### config.mk
export PLATFORM = asap7
export DESIGN_NAME = filter_frame_ctrl
export DESIGN_NICKNAME = d
export VERILOG_FILES = /design/src/rtl/filter_pkg.sv /design/src/rtl/filter_pos_counter.sv /design/src/rtl/filter_frame_ctrl.sv
export SDC_FILE = /design/constraint.sdc
export NUM_CORES = 1
export LEC_CHECK = 0
export BUFFER_PORTS_ARGS = -buffer_cell BUFx2_ASAP7_75t_R
export CAP_MARGIN = 20
export CELL_PAD_IN_SITES_DETAIL_PLACEMENT = 1
export CELL_PAD_IN_SITES_GLOBAL_PLACEMENT = 2
export CORE_MARGIN = 2
export CORE_UTILIZATION = 42
export CORNER = TC
export DETAILED_ROUTE_END_ITERATION = 12
export PLACE_DENSITY_LB_ADDON = 0.1
export SETUP_SLACK_MARGIN = 40.0
export SKIP_LAST_GASP = 1
export SLEW_MARGIN = 30
export SYNTH_ARGS = -nofsm -noshare
export SYNTH_HDL_FRONTEND = slang
export SYNTH_SLANG_ARGS = --single-unit
### constraint.sdc
# times in ps, capacitances in fF
create_clock -name clk -period 1070 [get_ports clk]
set_input_delay 214 -clock clk [delete_from_list [all_inputs] [get_ports clk]]
set_output_delay 214 -clock clk [all_outputs]
set_load 1 [all_outputs]
### src/rtl/filter_pkg.sv
// Shared types and constants for the 3x3 line-buffer filter unit and its frame sequencer.
package filter_pkg;

   localparam int PIX_W     = 9;
   localparam int MAX_WIDTH = 1024;
   localparam int CNT_W     = 16;

   localparam logic [CNT_W-1:0] CNT_ONE = 1;

   typedef enum logic [2:0] {
      S_IDLE,
      S_RUN,
      S_FLUSH,
      S_DRAIN,
      S_DONE
   } frame_state_t;

   typedef struct packed {
      logic valid;
      logic border;
      logic sof;
      logic eol;
   } out_tag_t;

endpackage

### src/rtl/filter_pos_counter.sv
// Column/row position counter for a W x H raster; both coordinates wrap to 0 after their last value.
module filter_pos_counter
   import filter_pkg::*;
(
   input  logic             clk,
   input  logic             rst,
   input  logic             clr,
   input  logic             en,
   input  logic [CNT_W-1:0] width,
   input  logic [CNT_W-1:0] height,
   output logic [CNT_W-1:0] col,
   output logic [CNT_W-1:0] row,
   output logic             last_col,
   output logic             last_row
);

   assign last_col = (col == width - CNT_ONE);
   assign last_row = (row == height - CNT_ONE);

   // NOTE: sequential state is written with non-blocking assignments only, so every
   // flop samples the pre-edge values regardless of statement order.
   always_ff @(posedge clk) begin
      if (rst || clr) begin
         col <= '0;
         row <= '0;
      end else if (en) begin
         if (last_col) begin
            col <= '0;
            row <= last_row ? '0 : row + CNT_ONE;
         end else begin
            col <= col + CNT_ONE;
         end
      end
   end

endmodule

### src/rtl/filter_frame_ctrl.sv
// Frame sequencer for the 3x3 filter: feeds one frame plus a zero flush, then tags each
// filter result with its centre position, masks borders and emits exactly W x H outputs.
module filter_frame_ctrl
   import filter_pkg::*;
#(
   parameter int OP_LATENCY = 2,
   parameter int MAX_WIDTH  = filter_pkg::MAX_WIDTH
) (
   input  logic             clk,
   input  logic             rst,
   input  logic             start,
   input  logic [15:0]      cfg_width,
   input  logic [15:0]      cfg_height,
   output logic             busy,
   output logic             done,
   output logic             cfg_err,
   output logic             underrun,
   input  logic             in_valid,
   input  logic [PIX_W-1:0] in_data,
   output logic             in_ready,
   output logic             flt_rst,
   output logic [PIX_W-1:0] flt_data_in,
   output logic [31:0]      flt_width,
   input  logic [PIX_W-1:0] flt_data_out,
   output logic             out_valid,
   output logic [PIX_W-1:0] out_data,
   output logic             out_border,
   output logic             out_sof,
   output logic             out_eol
);

   localparam logic [CNT_W-1:0] MIN_DIM    = 3;
   localparam logic [CNT_W-1:0] MAX_W      = CNT_W'(MAX_WIDTH);
   localparam logic [CNT_W-1:0] DRAIN_LAST = CNT_W'(OP_LATENCY);

   frame_state_t state;
   logic [CNT_W-1:0] width_q;
   logic [CNT_W-1:0] height_q;
   logic [CNT_W-1:0] phase_cnt;
   logic             centre_live;

   logic             cfg_ok;
   logic             accept;
   logic             issue;
   logic             centre_en;

   logic [CNT_W-1:0] in_col;
   logic [CNT_W-1:0] in_row;
   logic             in_last_col;
   logic             in_last_row;
   logic [CNT_W-1:0] c_col;
   logic [CNT_W-1:0] c_row;
   logic             c_last_col;
   logic             c_last_row;

   out_tag_t                  tag_in;
   out_tag_t [OP_LATENCY:0]   tag_pipe;
   out_tag_t                  tag_out;

   assign cfg_ok    = (cfg_width >= MIN_DIM) && (cfg_width <= MAX_W) && (cfg_height >= MIN_DIM);
   assign accept    = (state == S_IDLE) && start && cfg_ok;
   assign issue     = (state == S_RUN) || (state == S_FLUSH);
   // Centres start one issue after input position (row 1, col 0), i.e. at n = W+1.
   assign centre_en = issue && centre_live;
   assign flt_width = {16'b0, width_q};

   filter_pos_counter u_in_pos (
      .clk      (clk),
      .rst      (rst),
      .clr      (accept),
      .en       (issue),
      .width    (width_q),
      .height   (height_q),
      .col      (in_col),
      .row      (in_row),
      .last_col (in_last_col),
      .last_row (in_last_row)
   );

   filter_pos_counter u_centre_pos (
      .clk      (clk),
      .rst      (rst),
      .clr      (accept),
      .en       (centre_en),
      .width    (width_q),
      .height   (height_q),
      .col      (c_col),
      .row      (c_row),
      .last_col (c_last_col),
      .last_row (c_last_row)
   );

   // NOTE: every signal written in always_comb gets a default first, so no path can
   // leave it unassigned and infer a latch.
   always_comb begin
      flt_data_in = '0;
      if (state == S_RUN && in_valid) flt_data_in = in_data;
   end

   always_comb begin
      tag_in        = '0;
      tag_in.valid  = centre_en;
      tag_in.border = centre_en && (c_col == '0 || c_last_col || c_row == '0 || c_last_row);
      tag_in.sof    = centre_en && (c_col == '0) && (c_row == '0);
      tag_in.eol    = centre_en && c_last_col;
   end

   // NOTE: the tag delay line is reset because its valid bits drive out_valid directly;
   // stale tags after a mid-frame reset would emit phantom outputs.
   always_ff @(posedge clk) begin
      if (rst) begin
         tag_pipe <= '0;
      end else begin
         tag_pipe[0] <= tag_in;
         for (int i = 1; i <= OP_LATENCY; i++) tag_pipe[i] <= tag_pipe[i-1];
      end
   end

   assign tag_out    = tag_pipe[OP_LATENCY];
   assign out_valid  = tag_out.valid;
   assign out_border = tag_out.valid && tag_out.border;
   assign out_sof    = tag_out.valid && tag_out.sof;
   assign out_eol    = tag_out.valid && tag_out.eol;
   assign out_data   = (tag_out.valid && !tag_out.border) ? flt_data_out : '0;

   always_ff @(posedge clk) begin
      if (rst) begin
         state       <= S_IDLE;
         width_q     <= '0;
         height_q    <= '0;
         phase_cnt   <= '0;
         centre_live <= 1'b0;
         busy        <= 1'b0;
         done        <= 1'b0;
         cfg_err     <= 1'b0;
         underrun    <= 1'b0;
         in_ready    <= 1'b0;
         flt_rst     <= 1'b1;
      end else begin
         done    <= 1'b0;
         cfg_err <= 1'b0;
         if (issue && in_row == CNT_ONE && in_col == '0) centre_live <= 1'b1;

         case (state)
            S_IDLE: begin
               if (start) begin
                  if (cfg_ok) begin
                     width_q     <= cfg_width;
                     height_q    <= cfg_height;
                     phase_cnt   <= '0;
                     centre_live <= 1'b0;
                     underrun    <= 1'b0;
                     busy        <= 1'b1;
                     in_ready    <= 1'b1;
                     flt_rst     <= 1'b0;
                     state       <= S_RUN;
                  end else begin
                     cfg_err <= 1'b1;
                  end
               end
            end
            S_RUN: begin
               if (!in_valid) underrun <= 1'b1;
               if (in_last_col && in_last_row) begin
                  in_ready <= 1'b0;
                  state    <= S_FLUSH;
               end
            end
            S_FLUSH: begin
               // The input counter wrapped to (0,0) at the frame end; W+1 flush issues end at (1,0).
               if (in_row == CNT_ONE) begin
                  phase_cnt <= '0;
                  state     <= S_DRAIN;
               end
            end
            S_DRAIN: begin
               if (phase_cnt == DRAIN_LAST) begin
                  done    <= 1'b1;
                  flt_rst <= 1'b1;
                  state   <= S_DONE;
               end else begin
                  phase_cnt <= phase_cnt + CNT_ONE;
               end
            end
            S_DONE: begin
               busy  <= 1'b0;
               state <= S_IDLE;
            end
            default: state <= S_IDLE;
         endcase
      end
   end

endmodule

### asap7_excerpts/config.mk
# Some lines of asap7/config.mk
# A value set with ?= is a default, which the design's own settings replace.
export DONT_USE_CELLS          = *x1p*_ASAP7* *xp*_ASAP7*
export DONT_USE_CELLS          += SDF* ICG*
export IO_PLACER_H             ?= M4
export IO_PLACER_V             ?= M5
export MIN_ROUTING_LAYER       ?= M2
export MIN_CLK_ROUTING_LAYER   ?= M4
export MAX_ROUTING_LAYER       ?= M7
### asap7_excerpts/tech.lef
# Some lines of asap7/lef/asap7_tech_1x_201209.lef
LAYER M1
  TYPE ROUTING ;
  DIRECTION VERTICAL ;
  PITCH 0.036 ;
  WIDTH 0.018 ;
END M1
LAYER M2
  TYPE ROUTING ;
  DIRECTION HORIZONTAL ;
  WIDTH 0.018 ;
  PITCH 0.045 0.036 ;
END M2
LAYER M3
  TYPE ROUTING ;
  DIRECTION VERTICAL ;
  PITCH 0.036 ;
  WIDTH 0.018 ;
END M3
LAYER M4
  TYPE ROUTING ;
  DIRECTION HORIZONTAL ;
  PITCH 0.048 ;
  WIDTH 0.024 ;
END M4
LAYER M5
  TYPE ROUTING ;
  DIRECTION VERTICAL ;
  PITCH 0.048 ;
  WIDTH 0.024 ;
END M5
LAYER M6
  TYPE ROUTING ;
  DIRECTION HORIZONTAL ;
  PITCH 0.064 ;
  WIDTH 0.032 ;
END M6
LAYER M7
  TYPE ROUTING ;
  DIRECTION VERTICAL ;
  PITCH 0.064 ;
  WIDTH 0.032 ;
  TYPE ROUTING ;
  DIRECTION VERTICAL ;
END M7
# Some lines of asap7/lef/asap7sc7p5t_28_R_1x_220121a.lef
SITE asap7sc7p5t
  CLASS CORE ;
  SIZE 0.054 BY 0.270 ;
END asap7sc7p5t
### asap7_excerpts/setRC.tcl
# Some lines of asap7/setRC.tcl
# Resistance in kohm and capacitance in fF, per um of wire. Final timing uses extracted values instead.
set_layer_rc -layer M2 -resistance 4.62311E-02 -capacitance 1.84542E-01
set_layer_rc -layer M3 -resistance 3.63251E-02 -capacitance 1.53955E-01
set_layer_rc -layer M4 -resistance 2.03083E-02 -capacitance 1.89434E-01
set_layer_rc -layer M5 -resistance 1.93005E-02 -capacitance 1.71593E-01
set_layer_rc -layer M6 -resistance 1.18619E-02 -capacitance 1.76146E-01
set_layer_rc -layer M7 -resistance 1.25311E-02 -capacitance 1.47030E-01
set_wire_rc -signal -resistance 3.23151E-02 -capacitance 1.73323E-01
set_wire_rc -clock -resistance 5.13971E-02 -capacitance 1.44549E-01
### asap7_excerpts/cells.lib
/* An excerpt, not the whole library; the values are those that the flow read. Cells: for some kinds
   of gate, the type with the most instances after synthesis of the first run. Some cells of the
   worst setup path after synthesis of the first run are included. Delay tables are given for some
   arcs of that path. Further tables are examples, with their first few index points only. All files
   have the units and conditions of the first. Other cells, attributes and tables are omitted. */
/* asap7/lib/NLDM/asap7sc7p5t_INVBUF_RVT_TT_nldm_220122.lib.gz */
library (asap7sc7p5t_INVBUF_RVT_TT_nldm_211120) {
  delay_model : table_lookup;
  capacitive_load_unit (1,ff);
  leakage_power_unit : "1pW";
  time_unit : "1ps";
  voltage_unit : "1V";
  nom_temperature : 25;
  nom_voltage : 0.7;
  operating_conditions (PVT_0P7V_25C) {
    process : 1;
    temperature : 25;
    voltage : 0.7;
  }
  cell (INVx1_ASAP7_75t_R) {
    area : 0.04374;
    leakage_power () {
      value : 51.1588;
    }
    pin (Y) {
      direction : output;
      function : "!A";
      max_capacitance : 46.08;
    }
    pin (A) {
      direction : input;
      capacitance : 0.619928;
    }
  }
}
/* asap7/lib/NLDM/asap7sc7p5t_SEQ_RVT_TT_nldm_220123.lib */
library (asap7sc7p5t_SEQ_RVT_TT_nldm_220123) {
  power_lut_template (passive_power_template_7x1) {
    variable_1 : input_transition_time;
  }
  cell (DFFHQNx1_ASAP7_75t_R) {
    area : 0.2916;
    leakage_power () {
      value : 229.737;
    }
    pin (QN) {
      direction : output;
      function : "IQN";
      max_capacitance : 46.08;
    }
    pin (CLK) {
      direction : input;
      capacitance : 0.474736;
      internal_power () {
        when : "(!D * !QN)";
        fall_power (passive_power_template_7x1) {
          index_1 ("5, 10");
          values ( \
            "0.573837, 0.570405" \
          );
        }
      }
    }
    pin (D) {
      direction : input;
      capacitance : 0.558822;
    }
    ff (IQN,IQNN) {
      clocked_on : "CLK";
      next_state : "!D";
    }
  }
}
/* asap7/lib/NLDM/asap7sc7p5t_SIMPLE_RVT_TT_nldm_211120.lib.gz */
library (asap7sc7p5t_SIMPLE_RVT_TT_nldm_211120) {
  lu_table_template (delay_template_7x7_x1) {
    variable_1 : input_net_transition;
    variable_2 : total_output_net_capacitance;
  }
  power_lut_template (power_template_7x7_x1) {
    variable_1 : input_transition_time;
    variable_2 : total_output_net_capacitance;
  }
  cell (AND3x1_ASAP7_75t_R) {
    area : 0.08748;
    leakage_power () {
      value : 100.76;
    }
    pin (Y) {
      direction : output;
      function : "(A * B * C)";
      max_capacitance : 46.08;
      internal_power () {
        related_pin : "C";
        rise_power (power_template_7x7_x1) {
          index_1 ("5, 10, 20");
          index_2 ("0.72, 1.44");
          values ( \
            "0.0961498, 0.100344", \
            "0.092988, 0.09699", \
            "0.0883267, 0.0919577" \
          );
        }
      }
    }
    pin (A) {
      direction : input;
      capacitance : 0.589755;
    }
    pin (B) {
      direction : input;
      capacitance : 0.553015;
    }
    pin (C) {
      direction : input;
      capacitance : 0.55229;
    }
  }
  cell (NAND2x1_ASAP7_75t_R) {
    area : 0.08748;
    pin (Y) {
      direction : output;
      function : "(!A) + (!B)";
      max_capacitance : 46.08;
      timing () {
        related_pin : "A";
        timing_sense : negative_unate;
        timing_type : combinational;
        cell_rise (delay_template_7x7_x1) {
          index_1 ("5, 10, 20, 40, 80, 160, 320");
          index_2 ("0.72, 1.44, 2.88, 5.76, 11.52, 23.04, 46.08");
          values ( \
            "10.3771, 13.3413, 19.1228, 30.5845, 53.379, 98.8811, 189.833", \
            "12.0925, 15.154, 20.9162, 32.3863, 55.2153, 100.62, 191.583", \
            "15.7507, 18.7545, 24.5881, 36.0576, 58.8838, 104.254, 195.214", \
            "21.3315, 25.3203, 32.1452, 43.7216, 66.2966, 111.945, 202.613", \
            "29.1912, 34.8475, 43.9521, 58.3469, 81.6269, 126.7, 217.199", \
            "40.4332, 48.1528, 60.5689, 80.4883, 110.823, 157.212, 247.532", \
            "57.4361, 67.6185, 84.5849, 111.54, 153.242, 214.379, 309.309" \
          );
        }
      }
    }
    pin (A) {
      direction : input;
      capacitance : 0.990183;
    }
    pin (B) {
      direction : input;
      capacitance : 0.990331;
    }
  }
  cell (OR4x1_ASAP7_75t_R) {
    area : 0.10206;
    pin (Y) {
      direction : output;
      function : "(A) + (B) + (C) + (D)";
      max_capacitance : 46.08;
      timing () {
        related_pin : "D";
        timing_sense : positive_unate;
        timing_type : combinational;
        cell_fall (delay_template_7x7_x1) {
          index_1 ("5, 10, 20, 40, 80, 160, 320");
          index_2 ("0.72, 1.44, 2.88, 5.76, 11.52, 23.04, 46.08");
          values ( \
            "36.674, 40.7448, 47.3437, 58.3922, 78.1093, 115.792, 190.54", \
            "37.6846, 41.7428, 48.3407, 59.393, 79.099, 116.809, 191.546", \
            "39.549, 43.6281, 50.2253, 61.2706, 80.98, 118.685, 193.412", \
            "42.9612, 47.0284, 53.5922, 64.6341, 84.3385, 122.039, 196.768", \
            "47.8582, 52.0525, 58.8766, 70.0989, 89.9795, 127.712, 202.461", \
            "54.7942, 59.236, 66.3184, 77.8726, 98.0583, 136.125, 210.858", \
            "65.7483, 70.5089, 78.165, 90.1969, 110.737, 148.931, 224.166" \
          );
        }
      }
    }
    pin (A) {
      direction : input;
      capacitance : 0.596175;
    }
    pin (B) {
      direction : input;
      capacitance : 0.551855;
    }
    pin (C) {
      direction : input;
      capacitance : 0.547777;
    }
    pin (D) {
      direction : input;
      capacitance : 0.567232;
    }
  }
}
# == After elaboration in Yosys (flattened, before gate mapping) ==
# Cells that the tools add are included.
# op_classes
addsub,7
n_lt_le_gt_ge,3
mux,34
n_eq_ne,17
n_bitwise,3
n_reduce_logical,42
# op_table
cell,n
16-bit 2-to-1 mux,8
16-bit by 1-bit adder with 16-bit output (second input constant),5
16-bit == test,4
16-bit logical NOT,3
16-bit case mux with 3 select lines,1
16-bit by 2-bit greater-or-equal comparator with 1-bit output (second input constant),2
16-bit by 1-bit subtractor with 16-bit output (second input constant),2
9-bit 2-to-1 mux,2
1-bit logical AND,17
16-bit by 1-bit == test with 1-bit output (second input constant),1
16-bit by 2-bit == test with 1-bit output (second input constant),1
16-bit by 11-bit <= comparator with 1-bit output (second input constant),1
3-bit 2-to-1 mux,5
1-bit 2-to-1 mux,13
3-bit case mux with 4 select lines,1
4-bit AND reduction,3
2-bit != test (second input constant),5
5-bit AND reduction,2
1-bit case mux with 2 select lines,4
3-bit by 2-bit == test with 1-bit output (second input constant),2
3-bit AND reduction,2
2-bit nonzero test,3
1-bit logical OR,5
2-bit by 1-bit != test with 1-bit output (second input constant),2
other kinds (9),12
# word_totals
out_inout_bits,60
input_bits,54
reg_bits,134

# == Logic depth before layout (Yosys ltp) ==
# Gate-level depths: netlist of the first run.
# logic_depth
ltp_word,8
depth_mapped,12

# == Modules after synthesis ==
# From an unflattened synthesis of the first run, not the netlist that was laid out.
# hier_totals
cells_unflattened,1055
area_unflattened_um2,130.812
# modules_own_cells
module,n_inst,seq_area_each_um2,area_each_um2,cells_per_inst
filter_frame_ctrl,1,20.412,49.878,399
filter_pos_counter (u_in_pos),1,9.331,41.597,341
filter_pos_counter (u_centre_pos),1,9.331,39.337,315

# == Worst setup path before layout of the first run ==
# OpenSTA, ideal clock, no wires.
# synth_timing
kind,input port to flip-flop
from,input cfg_height[6]
to,register u_centre_pos.col[10]
cell_stages,9
setup_slack_ps,544.6
setup_time_ps,20.3
arrival_ps,505.1
n_path_buf,1
path_cell_list,OR4x1 > AOI211x1 > AOI211x1 > AND2x2 > NAND2x1 > AND2x2 > AND2x2 > BUFx2 > AND3x1
# synth_between
elab_chain_cells,4
# synth_lines
element,line,rtl
from (decl),filter_frame_ctrl.sv:13,"input logic [15:0] cfg_height,"
16-bit by 2-bit greater-or-equal comparator with 1-bit output,filter_frame_ctrl.sv:60,assign cfg_ok = (cfg_width >= MIN_DIM) && (cfg_width <= MAX_W) && (cfg_height >= MIN_DIM);
1-bit logical AND,filter_frame_ctrl.sv:60,
1-bit logical AND,filter_frame_ctrl.sv:61,assign accept = (state == S_IDLE) && start && cfg_ok;
1-bit logical OR,filter_pos_counter.sv:23,if (rst || clr) begin
to (signal assigned),filter_pos_counter.sv:31,col <= col + CNT_ONE;
to (decl),filter_pos_counter.sv:11,"output logic [CNT_W-1:0] col,"
# No other way between the ends.
# A chain may end at the register's enable or synchronous reset.

# == Worst setup path in the final report of the first run ==
# layout_timing
from,register height_q[1]
to,register u_centre_pos.row[14]
# layout_between
elab_chain_cells,3
# layout_lines
element,line,rtl
from (decl),filter_frame_ctrl.sv:38,logic [CNT_W-1:0] height_q;
from (signal assigned),filter_frame_ctrl.sv:149,height_q <= cfg_height;
16-bit by 1-bit subtractor with 16-bit output,filter_pos_counter.sv:18,assign last_row = (row == height - CNT_ONE);
16-bit == test,filter_pos_counter.sv:18,
16-bit 2-to-1 mux,filter_pos_counter.sv:29,row <= last_row ? '0 : row + CNT_ONE;
to (signal assigned),filter_pos_counter.sv:29,
to (decl),filter_pos_counter.sv:12,"output logic [CNT_W-1:0] row,"
# No other way between the ends.

# == Cells and area after synthesis of the first run, for the excerpt's cell types ==
# synth_cells_by_type
lib_cell,n,area_um2
DFFHQNx1,134,39.074
AND3x1,98,8.573
INVx1,72,3.149
NAND2x1,58,5.074
OR4x1,30,3.062
types not in the excerpt (34),602,67.651
total,994,126.584

# == Cell delays on the worst setup path before layout of the first run ==
# OpenSTA, ideal clock, no wires.
# synth_launch
kind,input port to flip-flop
port_arrival_ps,214.0
# synth_arcs
lib_cell,arc,edges,in_slew_ps,fanout,load_cap_fF,arc_delay_ps
OR4x1,D to Y,fall to fall,0.0,1,0.96,37.0
AOI211x1,C to Y,fall to rise,15.8,1,0.89,16.2
AOI211x1,A2 to Y,rise to fall,22.2,2,1.54,25.1
AND2x2,B to Y,fall to fall,32.3,7,4.21,33.9
NAND2x1,A to Y,fall to rise,19.2,10,8.06,44.9
AND2x2,B to Y,rise to rise,77.4,10,6.10,46.3
AND2x2,A to Y,rise to rise,32.9,5,2.89,29.3
BUFx2,A to Y,rise to rise,18.9,10,5.68,31.0
AND3x1,A to Y,rise to rise,28.6,1,0.56,27.3
# synth_capture
arrival_ps,505.1
t_required_ps,1049.7
setup_slack_ps,544.6

==> results.py, run 1 <==
metrics = {
    "outcome": {
        "status": "complete, no violations",
    },
    "flow_run": {
        "drv_cap": 0,
    },
    "sta": {
        "min_period_over_period": 0.5202,
        "layout_setup_ws_ps": 513.4,
        "worst_slew_pin_slew_ps": 216.0,
        "post-route-min-period_ps": 556.7,
        "clock_skew_ps": 6.524,
        "rsz0062_at_grt": "no",
        "timing.final.hold_violations": 0,
        "max_freq_ghz": 1.796,
        "max_slew_margin": 0.3249,
        "slew_viol_final": 0,
        "finalSetupTns_ps": 0,
        "setup_viol": 0,
    },
    "global_routing": {
        "grt_use_total": 0.07996,
        "grt_max_degree": 37,
        "first_global_vias": 8555,
        "grt-ovfl-total": 0,
        "grt_pass1_wl_um": 4647,
    },
    "route": {
        "vias": 9121,
        "drtIter0Drc": 295,
        "routedWlPerCell_um": 2.567,
        "drt_pre_antenna_iters": 6,
        "m2_length_um": 1316,
        "routed_wl_um": 3042,
        "wl_m4_um": 247,
        "antenna_left": 0,
        "drc_errors": 0,
        "vias_per_cell": 7.697,
        "wl_m3_um": 1399,
    },
    "final_layout": {
        "n_fill_cell": 1918,
        "nets": 1100,
        "area_delta_synth_final_pct": 8.511,
        "drive_gt1_frac": 0.3532,
        "antenna_cells": 0,
    },
    "die": {
        "ios": 114,
        "start_util": 0.4307,
        "fp.dieW_um": 21.36,
        "rows": 63,
        "core_area_sq_um": 293.9,
        "die_area_sq_um": 456.3,
        "dieHeight_um": 21.36,
    },
    "pwr": {
        "ir_drop_uv": 1168,
        "p_per_area_nw_per_um2": 2981,
        "leakagePower_nw": 141.3,
    },
    "synth": {
        "synth.area.top_cells": "DFFHQNx1 31%, XNOR2x2 7.9%, AND3x1 6.8%, XOR2x2 4.4%, NAND2x1 4.0%",
        "synth_area_per_cell_sq_um": 0.1273,
        "netlist_top_cells_count": "134 x DFFHQNx1, 98 x AND3x1, 72 x INVx1",
        "ys_types": 39,
        "synth_area_leader_cell": "DFFHQNx1",
        "ys_ff_latch": 134,
        "synth_top_area_frac": 0.3087,
        "yosysSeqAreaShare": 0.3087,
        "yosysWarnings": 1,
        "synth_ff_type": "DFFHQNx1",
        "post-synth-top-count-cell": "DFFHQNx1",
        "ys_async_sr_fraction": 0,
        "synthCells": 994,
        "syn-cell-area_sq_um": 126.6,
    },
    "clocking": {
        "cts_made_buffers": 17,
        "cts_resized": 0,
        "path_clk_slew_ps": 15,
        "postCtsSetupRepairBufs": 0,
        "h-tree-depth": 4,
        "hold_buffers": 0,
        "cts_max_path_buffers": 2,
        "cts_sinks": 134,
        "cts_tree": "built",
        "clockRootBuffer": "BUFx4",
        "clk_latency_ps": 87,
    },
    "place": {
        "gp_congestion": 0.5442,
        "pre_cts_ws_ps": 461.3,
        "dp_hpwl_um": 2329,
        "io_buffers": 97,
    },
    "worst_setup_path": {
        "cp_slowest_cell": "AND4x1",
        "cp-end-kind": "flop",
        "reg2regPathDepth": 8,
        "path_class": "reg2reg",
        "worst_setup_path_start_kind": "flop",
        "critPathArrivalTime_ps": 635,
        "slowest_delay_ps": 129,
        "crit_chain": "AND4x1, AND4x1, XNOR2x2, XOR2x2, AND4x1, AND5x1, AOI21x1, AND2x2",
        "required_ps": 1149,
        "cp_max_fo": 27,
        "cp_common_cell": "AND4x1",
    },
    "worst_hold_path": {
        "hold_class": "reg2reg",
        "hold_depth": 1,
    },
}
worst max-delay path, delay by kind of cell, from the launching register on:
family | cells | cell delay (ps)
xor+xnor | 2 | 79
compound gates | 1 | 53
flops | 1 | 84
simple gates | 5 | 323
layout make-up:
cell class,instances,area (sq um),area share
multi-input combinational,707,77.61,0.5650
sequential,134,39.07,0.2845
timing repair buffer,98,7.159,0.05212
clock buffer,26,5.453,0.03970
tap,126,3.674,0.02675
inverter,72,3.164,0.02303
tie,16,0.6998,0.005095
clock inverter,6,0.5249,0.003821
kinds of logic (layout without fill, tap and decap cells):
group           Yosys count  in the layout  share of synthesized area
buf+inv                 152            202                    0.07786
other cells               1             16                  0.0003455
compound gates          147            147                     0.1343
flops                   134            134                     0.3087
xor+xnor                 97             97                     0.1229
simple gates            463            463                     0.3559
state kept, by name, summed over array words and instances, names as in the netlist, 8 cells and up:
register	count
u_centre_pos.row	16
phase_cnt	16
u_centre_pos.col	16
tag_pipe	8
u_in_pos.col	16
u_in_pos.row	16
width_q	16
height_q	16
worst paths after layout:
kind | startpoint | end | slack [ps]
setup reg to reg | height_q[1] | u_centre_pos.row[14] | 513
setup / recovery | height_q[1] | u_centre_pos.row[14] | 513
hold / removal | tag_pipe[7] | out_valid | 46
hold reg to reg | tag_pipe[7] | out_valid | 46
cell usage in the layout (no fill, tap or decap), types with 2 or more instances in the layout:
cell type | Yosys | layout
AOI211x1 | 7 | 7
OR2x2 | 24 | 24
AOI22x1 | 2 | 2
AND3x1 | 98 | 98
NAND3x1 | 11 | 11
AND4x2 | 2 | 2
TIELOx1 | 1 | 16
OA22x2 | 3 | 3
AOI21x1 | 15 | 15
OR5x1 | 23 | 23
DFFHQNx1 | 134 | 134
AO31x2 | 2 | 2
AND5x1 | 30 | 30
INVx5 | 0 | 3
AND3x2 | 4 | 4
BUFx2 | 66 | 98
OAI21x1 | 21 | 21
OA211x2 | 35 | 35
AO21x1 | 37 | 37
XOR2x2 | 35 | 35
AND4x1 | 37 | 37
OA31x2 | 2 | 2
INVx1 | 72 | 71
OR3x1 | 47 | 47
NOR3x1 | 6 | 6
BUFx10 | 0 | 21
OA21x2 | 18 | 18
NOR2x1 | 38 | 38
AO221x1 | 3 | 3
OR4x1 | 30 | 30
AND2x4 | 8 | 8
AND2x2 | 46 | 46
BUFx24 | 0 | 2
XNOR2x2 | 62 | 62
INVx3 | 0 | 3
NAND2x1 | 58 | 58
report_power, final:
group | internal [mW] | leakage, nW | switching, mW | total, mW
Combinational | 0.0319 | 103 | 0.0438 | 0.0758
Clock | 0.109 | 8.82 | 0.0644 | 0.173
Sequential | 0.155 | 29.3 | 0.00556 | 0.161
metal layers:
metal	global-route usage	vias up	share of wire
M7	0	-	0
M6	0	0	0
M5	0.02132	0	0.026
M4	0.03319	73	0.081
M3	0.1515	401	0.46
M2	0.1840	5046	0.43
M1	-	3601	-
per-stage QoR:
step / util / hold WS [ps] / instance area (sq um) / total power, mW / cells
floorplan: - / 48.86 / 127.2 / 0.2327 / 1009
global placement: 0.4469 / 48.99 / 131.4 / 0.2410 / 1153
detailed placement: 0.4470 / 49.44 / 131.4 / 0.2412 / 1153
CTS: 0.4673 / 47.07 / 137.4 / 0.4121 / 1185
global route: 0.4673 / 48.43 / 137.4 / 0.4200 / 1185
finish: 0.4673 / 46.02 / 137.4 / 0.4095 / 1185
No activity file was read; power rests on OpenSTA's default activity.
==> inputs of run 2 (changes only) <==
--- a/config.mk
+++ b/config.mk
@@ -10,7 +10,7 @@
 export CELL_PAD_IN_SITES_DETAIL_PLACEMENT = 1
 export CELL_PAD_IN_SITES_GLOBAL_PLACEMENT = 2
 export CORE_MARGIN = 2
-export CORE_UTILIZATION = 42
+export CORE_UTILIZATION = 35
 export CORNER = TC
 export DETAILED_ROUTE_END_ITERATION = 12
 export PLACE_DENSITY_LB_ADDON = 0.1
==> constraint.sdc (replaced) <==
# times in ps, capacitances in fF
create_clock -name clk -period 447 [get_ports clk]
set_input_delay 89.4 -clock clk [delete_from_list [all_inputs] [get_ports clk]]
set_output_delay 89.4 -clock clk [all_outputs]
set_load 1 [all_outputs]
==> results.py, run 2 (same netlist as run 1, synthesis figures left out) <==
metrics = {
    "flow_run": {
        "drv_cap": 0,
    },
    "die": {
        "dieHeight_um": 23.02,
        "fp.dieW_um": 23.02,
        "start_util": 0.3585,
        "ios": 114,
        "rows": 69,
        "die_area_sq_um": 529.8,
        "core_area_sq_um": 353.1,
    },
    "sta": {
        "rsz0062_at_grt": "yes",
        "clock_skew_ps": 7.629,
        "min_period_over_period": 0.9681,
        "timing.final.hold_violations": 0,
        "max_freq_ghz": 2.311,
        "slew_viol_final": 0,
        "max_slew_margin": 0.5533,
        "finalSetupTns_ps": 0,
        "setup_viol": 0,
        "worst_hold_slack_ps": 34.94,
        "worst_slew_pin_slew_ps": 142.9,
        "post-route-min-period_ps": 432.7,
    },
    "final_layout": {
        "mostFrequentLayoutCell": "DFFHQNx1",
        "nets": 1201,
        "antenna_cells": 0,
        "area_delta_synth_final_pct": 19.26,
        "stdcell_count": 1298,
        "layout_common_cells": "134 x DFFHQNx1, 97 x BUFx2, 93 x AND3x1",
        "drive_gt1_frac": 0.4302,
    },
    "route": {
        "drt_pre_antenna_iters": 3,
        "vias_per_cell": 7.359,
        "drtIter0Drc": 196,
        "wl_m4_um": 196,
        "routed_wl_um": 3396,
        "vias": 9552,
        "antenna_left": 0,
        "m2_length_um": 1488,
        "routedWlPerCell_um": 2.616,
        "drc_errors": 0,
        "wl_m3_um": 1607,
    },
    "pwr": {
        "leakagePower_nw": 166.3,
        "power_frac_seq": 0.372,
        "finalPower_mw": 1.015,
        "p_int_mw": 0.7164,
        "p_per_area_nw_per_um2": 6724,
        "ir_drop_uv": 3393,
        "power_switching_share": 0.2941,
        "pwr-share-comb": 0.212,
        "p_sw_mw": 0.2985,
        "clkPwrFrac": 0.416,
    },
    "worst_setup_path": {
        "r2r-start": "width_q[1]",
        "reg2regPathDepth": 11,
        "cp_max_fo": 6,
        "required_ps": 519,
        "critPathArrivalTime_ps": 505,
        "cp-end-kind": "flop",
        "path_class": "reg2reg",
        "worst_setup_path_start_kind": "flop",
        "timing.rr.end": "state[1]",
        "rrSetupSlack_ps": 14,
    },
    "clocking": {
        "clockRootBuffer": "BUFx4",
        "clk_latency_ps": 89,
        "path_clk_slew_ps": 17,
        "h-tree-depth": 4,
        "cts_sinks": 134,
        "hold_buffers": 0,
        "cts_max_path_buffers": 2,
        "cts_made_buffers": 17,
        "cts_tree": "built",
    },
    "place": {
        "dpl.cell_count": 1227,
        "gp_congestion": 0.5801,
        "dp_hpwl_um": 2578,
        "io_buffers": 97,
    },
    "global_routing": {
        "grt_use_total": 0.07548,
        "grt_pass1_wl_um": 5060,
        "grt-ovfl-total": 0,
        "grt_max_degree": 37,
        "first_global_vias": 8996,
    },
    "worst_hold_path": {
        "min_from": "cfg_width[5]",
        "hold_path_end": "width_q[5]",
        "hold_class": "in2reg",
        "hold_depth": 2,
    },
    "outcome": {
        "status": "complete, no violations",
    },
}
-- run 2: worst max path at each step --
stage               startpoint               to  depth (start not counted)
CTS                 width_q[3]         state[1]                         10
finish              width_q[1]         state[1]                         11
floorplan           width_q[3]         state[1]                         11
global placement    width_q[0]  u_in_pos.row[4]                          9
detailed placement  width_q[0]         state[1]                          9
global route        width_q[1]         state[1]                         11
-- run 2: power by group through the flow --
stage,clock network [mW],registers (mW),logic [mW]
after floorplan,0,0.391,0.167
after global placement,0,0.390,0.206
after global routing,0.441,0.378,0.226
after CTS,0.429,0.378,0.213
final,0.422,0.378,0.215
after detailed placement,0,0.390,0.206
-- run 2: critical path, stage by stage, from the launching register on --
cell and delay, ps:
DFFHQNx1 67, BUFx3 28, AND4x1 38, AND3x1 34, NOR3x1 18, OR5x1 48, OR5x1 43, BUFx6f 24
BUFx6f 20, OR4x1 39, NAND2x1 20, AND4x2 37
-- run 2: layout make-up --
cell class / count / area, sq um
clock buffers: 21 / 4.884
clock inverters: 11 / 1.793
well taps: 138 / 4.024
flip-flops and latches: 134 / 39.07
tie cells: 16 / 0.6998
repair buffers: 194 / 16.26
fillers: 2202 / 202.2
multi-input cells: 712 / 81.06
inverters: 72 / 3.164
-- run 2: routing by layer --
metal | up-vias | part of all wire | global-route usage
M1 | 3810 | - | -
M2 | 5324 | 0.44 | 0.1752
M3 | 318 | 0.47 | 0.1476
M4 | 100 | 0.058 | 0.02331
M5 | 0 | 0.030 | 0.02095
M6 | 0 | 0 | 0
M7 | - | 0 | 0
-- run 2: what timing repair did --
item	CTS	global route
cloned	2	4
endpoints found under the setup margin	64	63
resized for setup	27	15
setup buffers	25	8
pin swaps	28	20
-- run 2: through the flow --
| step | util | cell area, sq um | setup WS, ps |
|---|---|---|---|
| after floorplan | - | 128.0 | 8.603 |
| after global placement | 0.3905 | 137.9 | 12.68 |
| after detailed placement | 0.3905 | 137.9 | 4.330 |
| after CTS | 0.4210 | 148.7 | 18.10 |
| after global routing | 0.4275 | 151.0 | 3.134 |
| final | 0.4275 | 151.0 | 14.26 |
==> inputs of run 3 (changes only) <==
--- a/config.mk
+++ b/config.mk
@@ -9,8 +9,8 @@
 export CAP_MARGIN = 20
 export CELL_PAD_IN_SITES_DETAIL_PLACEMENT = 1
 export CELL_PAD_IN_SITES_GLOBAL_PLACEMENT = 2
-export CORE_MARGIN = 2
-export CORE_UTILIZATION = 35
+export CORE_MARGIN = 1.5
+export CORE_UTILIZATION = 39
 export CORNER = TC
 export DETAILED_ROUTE_END_ITERATION = 12
 export PLACE_DENSITY_LB_ADDON = 0.1
==> constraint.sdc (replaced) <==
# times in ps, capacitances in fF
create_clock -name clk -period 420 [get_ports clk]
set_input_delay 84 -clock clk [delete_from_list [all_inputs] [get_ports clk]]
set_output_delay 84 -clock clk [all_outputs]
set_load 1 [all_outputs]
==> results.py, run 3 (same netlist as run 1, synthesis figures left out) <==
metrics = {
    "outcome": {
        "status": "complete, no violations",
    },
    "worst_setup_path": {
        "worst_setup_path_start_kind": "flop",
        "reg2regPathDepth": 10,
        "timing.rr.end": "u_in_pos.row[3]",
        "cp_common_cell": "OR5x1",
        "path_buf_inv": 2,
        "slowest_delay_ps": 59,
        "r2r-start": "width_q[6]",
        "cp-end-kind": "flop",
        "cp_max_fo": 16,
        "critical_path.top_delay_family": "simple AND/OR/NAND/NOR gates",
        "critPathArrivalTime_ps": 491,
        "required_ps": 493,
        "crit_chain": "BUFx3, AND4x2, AND3x4, NOR3x1, OR5x1, OR5x1, BUFx6f, OR5x1, XOR2x2, AND2x4",
        "rrSetupSlack_ps": 2,
        "path_class": "reg2reg",
        "cp_slowest_cell": "DFFHQNx1",
    },
    "route": {
        "wl_m4_um": 224,
        "vias": 9661,
        "routedWlPerCell_um": 2.430,
        "drc_errors": 0,
        "routed_wl_um": 3176,
        "wl_m3_um": 1510,
        "drtIter0Drc": 194,
        "drt_pre_antenna_iters": 3,
        "vias_per_cell": 7.392,
        "antenna_left": 0,
        "m2_length_um": 1380,
    },
    "global_routing": {
        "grt_pass1_wl_um": 4863,
        "grt-ovfl-total": 0,
        "grt_max_degree": 37,
        "first_global_vias": 9227,
        "grt_use_total": 0.08778,
    },
    "die": {
        "dieHeight_um": 21.02,
        "fp.dieW_um": 21.02,
        "core_area_sq_um": 320.4,
        "rows": 66,
        "ios": 114,
        "die_area_sq_um": 441.6,
        "start_util": 0.3950,
    },
    "worst_hold_path": {
        "hold_path_end": "height_q[4]",
        "min_from": "cfg_height[4]",
        "hold_depth": 2,
        "hold_class": "in2reg",
    },
    "flow_run": {
        "drv_cap": 0,
    },
    "final_layout": {
        "area_delta_synth_final_pct": 19.98,
        "antenna_cells": 0,
        "n_fill_cell": 2104,
        "final_area_sq_um": 151.9,
        "stdcell_count": 1307,
        "nets": 1217,
        "mostFrequentLayoutCell": "DFFHQNx1",
        "layout_common_cells": "133 x DFFHQNx1, 100 x BUFx3, 99 x BUFx2",
        "drive_gt1_frac": 0.4417,
    },
    "place": {
        "pre_cts_ws_ps": -10.98,
        "io_buffers": 97,
        "place_area_sq_um": 141.5,
        "dp_hpwl_um": 2470,
        "dpl.cell_count": 1260,
        "gp_congestion": 0.5594,
    },
    "sta": {
        "slew_viol_final": 0,
        "layout_setup_ws_ps": 1.768,
        "post-route-min-period_ps": 418.2,
        "worst_slew_pin_slew_ps": 130.3,
        "max_freq_ghz": 2.391,
        "setup_viol": 0,
        "timing.final.hold_violations": 0,
        "worst_hold_slack_ps": 29.70,
        "max_slew_margin": 0.5928,
        "clock_skew_ps": 6.714,
        "min_period_over_period": 0.9958,
        "rsz0062_at_grt": "yes",
    },
    "clocking": {
        "clk_latency_ps": 87,
        "cts_sinks": 134,
        "cts_made_buffers": 17,
        "cts_max_path_buffers": 2,
        "path_clk_slew_ps": 17,
        "h-tree-depth": 4,
        "hold_buffers": 0,
        "clockRootBuffer": "BUFx4",
        "cts_tree": "built",
    },
    "pwr": {
        "ir_drop_uv": 3632,
        "p_per_area_nw_per_um2": 7204,
        "leakagePower_nw": 170.2,
    },
}
run 3: worst max-delay path by stage:
stage | end | start | depth (start not counted) | slack [ps]
2_1_floorplan | state[1] | width_q[3] | 11 | -18
3_3_place_gp | u_centre_pos.row[9] | width_q[3] | 9 | -7
3_5_place_dp | u_centre_pos.row[9] | width_q[3] | 9 | -11
4_1_cts | u_in_pos.row[15] | width_q[6] | 11 | 1
5_1_grt | u_in_pos.row[4] | height_q[2] | 9 | -6
6_report | u_in_pos.row[3] | width_q[6] | 10 | 2
run 3: per-layer routing:
metal | global-route usage | part of all wire | up-vias
M7 | 0 | 0 | -
M6 | 0 | 0 | 0
M5 | 0.01906 | 0.019 | 0
M4 | 0.03154 | 0.071 | 68
M3 | 0.1736 | 0.48 | 325
M2 | 0.2032 | 0.43 | 5433
M1 | - | - | 3835
run 3: report_power, final:
| part | internal (mW) | switching (mW) | total [mW] |
|---|---|---|---|
| Combinational | 0.110 | 0.125 | 0.236 |
| Sequential | 0.394 | 0.00706 | 0.402 |
| Clock | 0.290 | 0.167 | 0.457 |
run 3: repair_timing:
item	4_1_cts	5_1_grt
pin swaps	21	30
resized for setup	29	12
endpoints found under the setup margin	77	68
setup buffers	8	3
gates cloned	5	0
run 3: area by class of cell:
class                      instances  area, sq um  area share
multi-input combinational        709        80.88      0.5325
tie                               16       0.6998    0.004608
clock inverter                     5       0.4811    0.003168
clock buffer                      26        5.686     0.03744
timing repair buffer             213        18.05      0.1188
tap                              132        3.849     0.02534
sequential                       134        39.09      0.2574
inverter                          72        3.149     0.02074
run 3: metrics by stage:
step / utilization / power [mW] / setup TNS (ps)
6_report: 0.4740 / 1.094 / 0
5_1_grt: 0.4740 / 1.126 / -45.58
4_1_cts: 0.4692 / 1.099 / 0
3_5_place_dp: 0.4415 / 0.6438 / -88.87
3_3_place_gp: 0.4415 / 0.6431 / -36.07
2_1_floorplan: - / 0.5951 / -144.3
